$ cat src/rtl/hazard_ctrl.sv
// hazard_ctrl: pipeline hazard controller for a classic 5-stage in-order core.
// Holds the pipeline in flush for a few cycles after reset. It then resolves
// data-memory stalls, load-use hazards and taken branches into the PC, IF/ID,
// ID/EX and back-end control strobes. It also keeps saturating counts of
// stall and flush cycles.
module hazard_ctrl #(
    parameter int BOOT_CYCLES = 2,
    parameter int CNT_W       = 16
) (
    input  logic             clk_i,
    input  logic             rst_i,
    input  logic             IDEX_MemRead_i,
    input  logic [4:0]       IDEX_Rd_i,
    input  logic [4:0]       IFID_Rs1_i,
    input  logic [4:0]       IFID_Rs2_i,
    input  logic             Branch_i,
    input  logic             MemStall_i,
    output logic             PCWrite_o,
    output logic             Stall_o,
    output logic             Flush_o,
    output logic             Bubble_o,
    output logic             Freeze_o,
    output logic [CNT_W-1:0] StallCnt_o,
    output logic [CNT_W-1:0] FlushCnt_o
);

    // The boot counter is sized from BOOT_CYCLES alone. It keeps at least one
    // bit so that a zero-cycle boot still elaborates.
    localparam int BOOT_W = (BOOT_CYCLES >= 1) ? $clog2(BOOT_CYCLES + 1) : 1;
    localparam logic [BOOT_W-1:0] BOOT_LAST =
        BOOT_W'((BOOT_CYCLES > 0) ? BOOT_CYCLES - 1 : 0);

    typedef enum logic [1:0] {
        S_BOOT  = 2'd0,
        S_RUN   = 2'd1,
        S_MWAIT = 2'd2
    } state_t;

    state_t            state;
    logic [BOOT_W-1:0] boot_cnt;
    logic              in_boot;
    logic              load_use;

    // Decode the FSM state and the load-use hazard between EX and ID.
    always_comb begin
        in_boot  = (state == S_BOOT);
        // x0 is hard-wired to zero, so a load into x0 never creates a dependency.
        load_use = IDEX_MemRead_i && (IDEX_Rd_i != 5'd0) &&
                   ((IDEX_Rd_i == IFID_Rs1_i) || (IDEX_Rd_i == IFID_Rs2_i));
    end

    // Resolve the pipeline controls by priority: boot, memory stall, load-use, branch.
    always_comb begin
        // NOTE: every output gets a default first, so no path through the
        // branches below leaves a control unassigned and infers a latch.
        PCWrite_o = 1'b0;
        Stall_o   = 1'b0;
        Flush_o   = 1'b0;
        Bubble_o  = 1'b0;
        Freeze_o  = 1'b0;
        if (in_boot) begin
            Flush_o = 1'b1;
        end else if (MemStall_i) begin
            // Freeze follows MemStall_i directly, so it takes effect in the
            // same cycle the memory goes busy and does not wait for MWAIT.
            Freeze_o = 1'b1;
            Stall_o  = 1'b1;
        end else if (load_use) begin
            // The branch operands depend on the load, so a pending branch
            // waits for the bubble to clear.
            Stall_o  = 1'b1;
            Bubble_o = 1'b1;
        end else if (Branch_i) begin
            Flush_o   = 1'b1;
            PCWrite_o = 1'b1;
        end else begin
            PCWrite_o = 1'b1;
        end
    end

    // FSM: count out the boot period, then track the memory-wait episodes.
    always_ff @(posedge clk_i or negedge rst_i) begin
        if (!rst_i) begin
            state    <= S_BOOT;
            boot_cnt <= '0;
        end else begin
            // NOTE: registered state uses non-blocking assignments. Every
            // flop then samples pre-edge values, whatever the process order.
            case (state)
                S_BOOT: begin
                    boot_cnt <= boot_cnt + 1'b1;
                    if (boot_cnt == BOOT_LAST) begin
                        state <= S_RUN;
                    end
                end
                S_RUN: begin
                    if (MemStall_i) begin
                        state <= S_MWAIT;
                    end
                end
                S_MWAIT: begin
                    if (!MemStall_i) begin
                        state <= S_RUN;
                    end
                end
                default: state <= S_BOOT;
            endcase
        end
    end

    // Performance counters: stall and flush cycles outside boot, saturating at all-ones.
    always_ff @(posedge clk_i or negedge rst_i) begin
        if (!rst_i) begin
            StallCnt_o <= '0;
            FlushCnt_o <= '0;
        end else if (!in_boot) begin
            if (Stall_o && (StallCnt_o != '1)) begin
                StallCnt_o <= StallCnt_o + 1'b1;
            end
            if (Flush_o && (FlushCnt_o != '1)) begin
                FlushCnt_o <= FlushCnt_o + 1'b1;
            end
        end
    end

    // Stall and flush drive the same IF/ID register and are mutually exclusive after boot.
    a_no_stall_and_flush : assert property (
        @(posedge clk_i) disable iff (!rst_i)
        (state != S_BOOT) |-> !(Stall_o && Flush_o)
    );

endmodule

$ cat config.mk
export PLATFORM = asap7
export DESIGN_NAME = hazard_ctrl
export DESIGN_NICKNAME = d
export VERILOG_FILES = /design/src/rtl/hazard_ctrl.sv
export SDC_FILE = /design/constraint.sdc
export NUM_CORES = 1
export LEC_CHECK = 0
export ABC_CLOCK_PERIOD_IN_PS = 330
export BUFFER_PORTS_ARGS = -buffer_cell BUFx4_ASAP7_75t_R
export CAP_MARGIN = 20
export CELL_PAD_IN_SITES_DETAIL_PLACEMENT = 1
export CELL_PAD_IN_SITES_GLOBAL_PLACEMENT = 2
export CORE_ASPECT_RATIO = 1.75
export CORE_MARGIN = 1.2
export CORE_UTILIZATION = 36
export CORNER = BC
export CTS_CLUSTER_SIZE = 10
export DETAILED_ROUTE_END_ITERATION = 8
export GPL_ROUTABILITY_DRIVEN = 0
export PLACE_DENSITY = 0.87
export SETUP_SLACK_MARGIN = 5.0
export SKIP_LAST_GASP = 1
export SLEW_MARGIN = 10
export SYNTH_ARGS = -nofsm -noshare
export SYNTH_HDL_FRONTEND = slang
export SYNTH_SLANG_ARGS = --single-unit
$ cat constraint.sdc
# times in ps, capacitances in fF
create_clock -name clk_i -period 330 [get_ports clk_i]
set_clock_uncertainty 10 [all_clocks]
set_input_delay 66 -clock clk_i [delete_from_list [all_inputs] [get_ports clk_i]]
set_output_delay 66 -clock clk_i [all_outputs]
set_load 0.5 [all_outputs]
==> flow_summary.yaml, run 1 <==
status:
  run_status: "finished, final reports clean"
critical_path:
  rrSetupSlack_ps: 36
  slowest_delay_ps: 29
  critPathCaptureType: "primary output"
  worstPathRequired_ps: 254
  r2r_end: "StallCnt_o[5]$_DFFE_PN0P_"
  slowest_stage: "AND5x1"
  r2r-start: "StallCnt_o[3]$_DFFE_PN0P_"
  reg2reg_depth: 6
  crit_buf_inv: 2
  crit_top_cell: "BUFx4"
  crit_type: "in2out"
  critical_path.top_delay_family: "compound AO/OA/AOI/OAI gates"
  cp_max_fo: 7
  startpoint: "IDEX_Rd_i[1]"
  cp.arrival_ps: 223
  path_cells: "BUFx4 -> XNOR2x2 -> AND5x1 -> OA211x2 -> OAI21x1 -> OA21x2 -> BUFx4"
  cp-start-kind: "primary input"
grt:
  overflow: 0
  grt_use_total: 0.0571
  grt_start_max_net_pins: 37
  grt_pass1_wl_um: 980
  grt_pass1_vias: 2108
clock_tree:
  path_clk_slew_ps: 15
  clk_root_buffer_cell: "BUFx4"
  cts.sinks: 36
  cts_setup_buffers: 0
  numCtsBuffers: 5
  cts_resized: 0
  cts_tree: "done"
  htree_levels: 2
  cts_buffer_depth: 2
  insertion_delay_ps: 41
  cts_hold_buffers: 0
pwr:
  seqPwrFrac: 0.402
  internal_power_uw: 425
  peakVddDrop_mv: 3.56
  netSwitchingFraction: 0.329
  p_leak_uw: 0.0233
  p_sw_uw: 208
  comb_power_share: 0.424
  p_per_area_nw_per_um2: 15900
  total_power_uw: 633
  p_clk_frac: 0.174
die:
  fp.dieW_um: 9.23
  coreArea_sq_um: 78.4
  die_area_sq_um: 132
  die_h_um: 14.3
  fp-row-count: 43
  io-pin-count: 57
  start_util: 0.375
timing:
  hold_viol: 0
  finalSetupViolCount: 0
  clock.fmax_ghz: 3.35
  whs_ps: 26.5
  worstMarginPinSlew_ps: 82.8
  slew_viol_final: 0
  slew_headroom: 0.741
  fin_crit_ps: 299
  rsz0062_at_grt: "false"
  period_share: 0.906
  setup_tns_ps: 0
logic_synthesis:
  syn_area_sq_um: 29.4
  ys_ff_latch: 36
  synth.distinct_cells: 29
  yosysTopAreaCellShare: 0.465
  netlist_instances: 194
  yosys_warnings: 1
  syn_area_per_cell_sq_um: 0.151
  ys_top_cells_by_area: "DFFASRHQNx1, XNOR2x2, INVx1"
  synth_top_cell_by_area: "DFFASRHQNx1"
  seq_area_frac_synth: 0.465
route:
  wl_per_cell_um: 1.56
  first_pass_iters: 2
  route.vias.total: 2020
  routed_via_density: 5.36
  drt_drc_violations_left: 0
  wirelength_um: 589
  ant_nets: 0
  initialDrtViolationCount: 26
run:
  cap_violations: 0
placed_design:
  dp_hpwl_um: 488
  dp.cells: 369
  portBuffers: 56
  dpl_cell_area_sq_um: 38.9
finish:
  layout.nets: 310
  final_cells: 377
  antenna_cells: 0
  drive_above_1_share: 0.388
  syn_to_final_growth_pct: 35.4
  post-route-cell-area_sq_um: 39.7
worst_hold_path:
  hp-class: "in2async"
## how the worst max path moves through the flow
| stage | to | slack [ps] | cells after the start |
|---|---|---|---|
| 2_1_floorplan | FlushCnt_o[3]$_DFFE_PN0P_ | 62 | 7 |
| 3_3_place_gp | Flush_o | 33 | 7 |
| 3_5_place_dp | Flush_o | 31 | 7 |
| 4_1_cts | Flush_o | 31 | 7 |
| 5_1_grt | Flush_o | 27 | 7 |
| 6_report | Flush_o | 31 | 7 |
## layout by cell type, fill, tap and decap left out, types with 2 or more instances in the layout
master and instances:
AND2x2 7, INVx1 41, NOR2x1 10, TIEHIx1 36
BUFx2 2, XNOR2x1 4, AO21x1 2, AND3x2 2
OA21x2 2, NAND2x1 4, OR4x1 5, AND5x1 2
OAI21x1 8, XNOR2x2 27, AND3x1 3, OR3x1 11
OR4x2 3, BUFx4 61, DFFASRHQNx1 36, AND2x4 2
AOI21x1 6, OR5x1 8
## routing by layer
layer | vias up | routed length (um) | share of wire | track usage
M3 | 102 | 322 | 0.55 | 0.129
M4 | 26 | 49 | 0.083 | 0.0258
M1 | 775 | - | - | -
M7 | - | 0 | 0 | 0
M5 | 0 | 26 | 0.044 | 0.0237
M2 | 1117 | 190 | 0.32 | 0.0974
M6 | 0 | 0 | 0 | 0
## flip-flops by register name, summed over array words and instances (netlist names)
register / count
state: 2
boot_cnt: 2
FlushCnt_o: 16
StallCnt_o: 16
## power groups by stage
| stage | Sequential, uW | Combinational, uW | Clock [uW] |
|---|---|---|---|
| finish | 255 | 268 | 110 |
| global route | 259 | 284 | 117 |
| CTS | 256 | 273 | 112 |
| detailed placement | 260 | 271 | 0 |
| global placement | 259 | 269 | 0 |
| floorplan | 252 | 178 | 0 |
## cells by family after synthesis
logic type             Yosys count  share of synthesized area
AND/OR/NAND/NOR                 61                      0.207
buffers and inverters           44                     0.0710
flip-flops                      36                      0.465
XOR/XNOR                        31                      0.171
AO/OA/AOI/OAI                   21                     0.0844
other                            1                    0.00149
## synth_stat cells, drive strengths merged
master	n
XNOR2	31
OA21	2
AND5	2
AND3	5
AO32	1
OAI21	8
NAND2	4
OA221	1
DFFASRHQN	36
BUF	3
NOR3	1
AOI21	6
OR2	2
TIEHI	1
OR5	8
AO21	2
NOR2	10
AND2	9
INV	41
OA211	1
OR3	12
OR4	8
## layout make-up
cell class	count	area, sq um
Timing Repair Buffer	57	5.80
Inverter	41	1.79
Clock buffer	8	0.831
Sequential cell	36	13.6
Tap cell	86	2.51
Tie cell	36	1.57
Fill cell	559	38.6
Multi-Input combinational cell	113	13.6
## through the flow
stage	utilization	setup slack, ps
2_1_floorplan	-	61.7
3_3_place_gp	0.497	32.7
3_5_place_dp	0.497	31.0
4_1_cts	0.507	31.1
5_1_grt	0.507	27.1
6_report	0.507	31.1
No activity file was read; power rests on OpenSTA's default activity.
==> run 2: changes to the inputs <==
--- a/config.mk
+++ b/config.mk
@@ -12,12 +12,14 @@
 export CELL_PAD_IN_SITES_GLOBAL_PLACEMENT = 2
 export CORE_ASPECT_RATIO = 1.75
 export CORE_MARGIN = 1.2
-export CORE_UTILIZATION = 36
+export CORE_UTILIZATION = 37
 export CORNER = BC
+export CTS_BUF_LIST = BUFx4_ASAP7_75t_R BUFx8_ASAP7_75t_R
+export CTS_CLUSTER_DIAMETER = 30
 export CTS_CLUSTER_SIZE = 10
 export DETAILED_ROUTE_END_ITERATION = 8
 export GPL_ROUTABILITY_DRIVEN = 0
-export PLACE_DENSITY = 0.87
+export PLACE_DENSITY = 0.89
 export SETUP_SLACK_MARGIN = 5.0
 export SKIP_LAST_GASP = 1
 export SLEW_MARGIN = 10
==> run 2 against run 1 <==
Clock power fell by 13%. Sequential power hardly changed. Clock-buffer cell count is 2 lower. Global-route usage rose by 0.20 points.
==> flow_summary.yaml, run 2 (synthesis results as in run 1) <==
critical_path:
  cp-start-kind: "primary input"
  cp.arrival_ps: 222
  crit_type: "in2out"
  r2r-start: "StallCnt_o[2]$_DFFE_PN0P_"
  critPathCaptureType: "primary output"
  worstPathRequired_ps: 254
  r2r_end: "StallCnt_o[8]$_DFFE_PN0P_"
  worstSetupEndpoint: "Flush_o"
  cp_max_fo: 7
  reg2reg_depth: 6
  startpoint: "IDEX_Rd_i[4]"
  rrSetupSlack_ps: 32
pwr:
  peakVddDrop_mv: 4.56
  seqPwrFrac: 0.411
  p_clk_frac: 0.155
  p_per_area_nw_per_um2: 15700
  internal_power_uw: 412
  p_sw_uw: 209
  comb_power_share: 0.434
  netSwitchingFraction: 0.336
  p_leak_uw: 0.0231
finish:
  syn_to_final_growth_pct: 34.8
  reg.largest.list: "FlushCnt_o: 16 flops, StallCnt_o: 16 flops"
  drive_above_1_share: 0.386
  layout.nets: 310
  layout_commonest_cell: "BUFx4"
  antenna_cells: 0
  final_cell_mix: "BUFx4, INVx1, DFFASRHQNx1, TIEHIx1, XNOR2x2"
grt:
  grt_use_total: 0.0591
  grt_pass1_wl_um: 983
  grt_start_max_net_pins: 37
  overflow: 0
  grt_pass1_vias: 2105
clock_tree:
  insertion_delay_ps: 41
  cts_setup_buffers: 0
  path_clk_slew_ps: 16
  cts_buffer_depth: 2
  cts.sinks: 36
  clk_root_buffer_cell: "BUFx4"
  cts_resized: 0
  cts_hold_buffers: 0
  htree_levels: 2
  cts_tree: "done"
  numCtsBuffers: 5
die:
  die_h_um: 14.2
  die_area_sq_um: 130
  fp.dieW_um: 9.13
  io-pin-count: 57
  coreArea_sq_um: 77.1
  start_util: 0.381
  fp-row-count: 43
timing:
  fin_crit_ps: 298
  finalSetupViolCount: 0
  period_share: 0.904
  worstMarginPinSlew_ps: 81.4
  slew_viol_final: 0
  clock.fmax_ghz: 3.35
  setup_slack_ps: 31.5
  setup_tns_ps: 0
  rsz0062_at_grt: "false"
  slew_headroom: 0.746
  hold_viol: 0
placed_design:
  dp_hpwl_um: 502
  dp_slack_ps: 30.8
  portBuffers: 56
route:
  wirelength_um: 604
  routed_via_density: 5.27
  drt_drc_violations_left: 0
  wl_per_cell_um: 1.61
  route.vias.total: 1983
  first_pass_iters: 2
  ant_nets: 0
  initialDrtViolationCount: 26
run:
  cap_violations: 0
status:
  run_status: "finished, final reports clean"
worst_hold_path:
  hp-class: "in2async"
[run 2: changes by cell type in the layout (fill, tap and decap cells not counted)]
cell	change
BUFx8	-1
INVx2	+1
BUFx2	-2
BUFx4	+1
[run 2: through the flow]
stage	util	instances	hold slack, ps	power (uW)	cell area, sq um
2_1_floorplan	-	229	27.9	430	30.9
3_5_place_dp	0.505	369	29.8	532	38.9
3_3_place_gp	0.505	369	29.4	527	38.9
5_1_grt	0.513	376	24.9	647	39.6
4_1_cts	0.513	376	25.8	628	39.6
6_report	0.513	376	22.6	621	39.6
[run 2: cell type report]
| cell class | count | area, sq um |
|---|---|---|
| Fill cell | 548 | 37.5 |
| Sequential cell | 36 | 13.6 |
| Multi-Input combinational cell | 113 | 13.6 |
| Timing Repair Buffer | 57 | 5.80 |
| Tap cell | 86 | 2.51 |
| Inverter | 41 | 1.79 |
| Tie cell | 36 | 1.57 |
| Clock buffer | 6 | 0.612 |
| Clock inverter | 1 | 0.0583 |
[run 2: worst min path at each step]
stage / from / endpoint / depth (start not counted)
global placement: StallCnt_o[15]$_DFFE_PN0P_ / StallCnt_o[15]$_DFFE_PN0P_ / 1
detailed placement: StallCnt_o[15]$_DFFE_PN0P_ / StallCnt_o[15]$_DFFE_PN0P_ / 1
finish: rst_i / FlushCnt_o[13]$_DFFE_PN0P_ / 1
CTS: rst_i / FlushCnt_o[14]$_DFFE_PN0P_ / 1
global route: rst_i / FlushCnt_o[13]$_DFFE_PN0P_ / 1
floorplan: FlushCnt_o[15]$_DFFE_PN0P_ / FlushCnt_o[15]$_DFFE_PN0P_ / 1
[run 2: power groups by stage]
stage / clock network [uW] / registers (uW) / logic (uW)
after floorplan: 0 / 252 / 178
after global placement: 0 / 259 / 269
after detailed placement: 0 / 260 / 272
after CTS: 98.7 / 256 / 273
after global routing: 104 / 259 / 284
final: 96.1 / 255 / 270
[run 2: routing by layer]
metal  part of all wire  routed length (um)  track usage
M4                0.065                  39       0.0230
M6                    0                   0            0
M7                    0                   0            0
M3                 0.53                 322        0.132
M5                0.079                  48       0.0305
M2                 0.32                 193        0.102
[run 2: worst max-delay path: stages]
cell	delay (ps)
BUFx4	18
XNOR2x2	21
AND5x1	29
OA211x2	27
OAI21x1	21
OA21x2	21
BUFx4	18
==> run 3: changes to the inputs <==
--- a/config.mk
+++ b/config.mk
@@ -6,7 +6,7 @@
 export NUM_CORES = 1
 export LEC_CHECK = 0
 export ABC_CLOCK_PERIOD_IN_PS = 330
-export BUFFER_PORTS_ARGS = -buffer_cell BUFx4_ASAP7_75t_R
+export BUFFER_PORTS_ARGS = -buffer_cell BUFx2_ASAP7_75t_R
 export CAP_MARGIN = 20
 export CELL_PAD_IN_SITES_DETAIL_PLACEMENT = 1
 export CELL_PAD_IN_SITES_GLOBAL_PLACEMENT = 2
@@ -20,6 +20,7 @@
 export DETAILED_ROUTE_END_ITERATION = 8
 export GPL_ROUTABILITY_DRIVEN = 0
 export PLACE_DENSITY = 0.89
+export REMOVE_ABC_BUFFERS = 1
 export SETUP_SLACK_MARGIN = 5.0
 export SKIP_LAST_GASP = 1
 export SLEW_MARGIN = 10
==> run 3 against run 2 <==
Cell area down 3.8%. Final cell count up 0.27%. Non-clock buffer count unchanged. Total power down 3.0%. Clock power up 12%. Critical path depth down 1. Combinational power down 10%. Worst hold slack better by 7.0 ps. Global-route usage down 0.19 points. First-iteration DRC count up 58%. Flip-flop and latch count unchanged. Wire length down 4.8%. Highest routed layer unchanged.
==> flow_summary.yaml, run 3 (synthesis results as in run 1) <==
run:
  cap_violations: 0
timing:
  slew_viol_final: 0
  slew_headroom: 0.632
  clock.fmax_ghz: 3.38
  setup_tns_ps: 0
  hold_viol: 0
  worstMarginPinSlew_ps: 118
  rsz0062_at_grt: "false"
  fin_crit_ps: 296
  whs_ps: 29.6
  period_share: 0.895
  finalSetupViolCount: 0
die:
  fp-row-count: 43
  coreArea_sq_um: 77.1
  start_util: 0.381
  die_h_um: 14.2
  fp.dieW_um: 9.13
  io-pin-count: 57
  die_area_sq_um: 130
pwr:
  peakVddDrop_mv: 4.98
  total_power_uw: 602
  p_per_area_nw_per_um2: 15800
  p_leak_uw: 0.0206
critical_path:
  cp.arrival_ps: 314
  cp_max_fo: 12
  worstPathRequired_ps: 349
  slowest_delay_ps: 54
  crit_cells: 6
  cp-start-kind: "flop"
  crit_top_cell: "OR5x1"
  crit_buf_inv: 0
  startpoint: "StallCnt_o[3]$_DFFE_PN0P_"
  path_cells: "OR5x1 -> OR5x1 -> OR4x2 -> OA221x2 -> AND3x1 -> XNOR2x2"
  critical_path.top_delay_family: "simple AND/OR/NAND/NOR gates"
  reg2reg_depth: 6
  critPathCaptureType: "flop"
  slowest_stage: "DFFASRHQNx1"
  r2r-start: "StallCnt_o[3]$_DFFE_PN0P_"
  crit_type: "reg2reg"
clock_tree:
  cts_buffer_depth: 2
  cts_setup_buffers: 0
  path_clk_slew_ps: 16
  htree_levels: 2
  clk_root_buffer_cell: "BUFx4"
  insertion_delay_ps: 41
  numCtsBuffers: 5
  cts_resized: 0
  cts.sinks: 36
  cts_hold_buffers: 0
  cts_tree: "done"
route:
  initialDrtViolationCount: 41
  ant_nets: 0
  wl_per_cell_um: 1.53
  routed_via_density: 5.28
  first_pass_iters: 3
  wirelength_um: 575
  drt_drc_violations_left: 0
  route.vias.total: 1989
finish:
  fillers: 548
  final_cells: 377
  utilization: 0.494
  antenna_cells: 0
  layout_commonest_cell: "BUFx2"
  layout.nets: 310
  syn_to_final_growth_pct: 29.7
  final_cell_mix: "BUFx2, INVx1, DFFASRHQNx1, TIEHIx1, XNOR2x2"
  reg.largest.list: "FlushCnt_o: 16 flops, StallCnt_o: 16 flops"
  seq_area_sq_um: 13.6
  drive_above_1_share: 0.388
  multi_input_area_sq_um: 13.6
grt:
  grt_pass1_wl_um: 958
  overflow: 0
  grt_pass1_vias: 2152
  grt_use_total: 0.0571
  grt_start_max_net_pins: 37
status:
  run_status: "finished, final reports clean"
worst_hold_path:
  hp-start: "StallCnt_o[15]$_DFFE_PN0P_"
  hp-class: "reg2reg"
  min_delay_path_depth: 1
placed_design:
  portBuffers: 56
  dp_hpwl_um: 471
  dp.cells: 369
run 3: power by group:
part / leakage (uW) / internal, uW / switching, uW / total, uW
clock: 0.000598 / 51.8 / 55.8 / 108
sequential: 0.00423 / 205 / 46.8 / 252
combinational: 0.0158 / 135 / 108 / 243
run 3: worst paths after layout:
check / slack [ps] / to
worst max-delay path: 34 / StallCnt_o[8]$_DFFE_PN0P_
worst min-delay path: 30 / StallCnt_o[15]$_DFFE_PN0P_
worst max register to register: 34 / StallCnt_o[8]$_DFFE_PN0P_
worst min register to register: 30 / StallCnt_o[15]$_DFFE_PN0P_
max in group asynchronous: 252 / StallCnt_o[11]$_DFFE_PN0P_
min in group asynchronous: 34 / FlushCnt_o[4]$_DFFE_PN0P_
run 3: area by class of cell:
cell class	instances	area share
Clock buffer	6	0.0180
Clock inverter	2	0.00306
Inverter	41	0.0471
Multi-Input combinational cell	113	0.357
Sequential cell	36	0.358
Tap cell	86	0.0658
Tie cell	36	0.0413
Timing Repair Buffer	57	0.109
run 3: layer usage:
metal	wire length [um]	vias up	global-route usage
M7	0	-	0
M6	0	0	0
M5	48	0	0.0370
M4	30	47	0.0144
M3	310	90	0.127
M2	185	1076	0.100
M1	-	776	-
run 3: through the flow:
stage | area, sq um | setup WS (ps)
floorplan | 30.6 | 54.0
global placement | 37.3 | 35.7
detailed placement | 37.3 | 31.8
CTS | 38.1 | 34.1
global route | 38.1 | 26.6
finish | 38.1 | 34.5
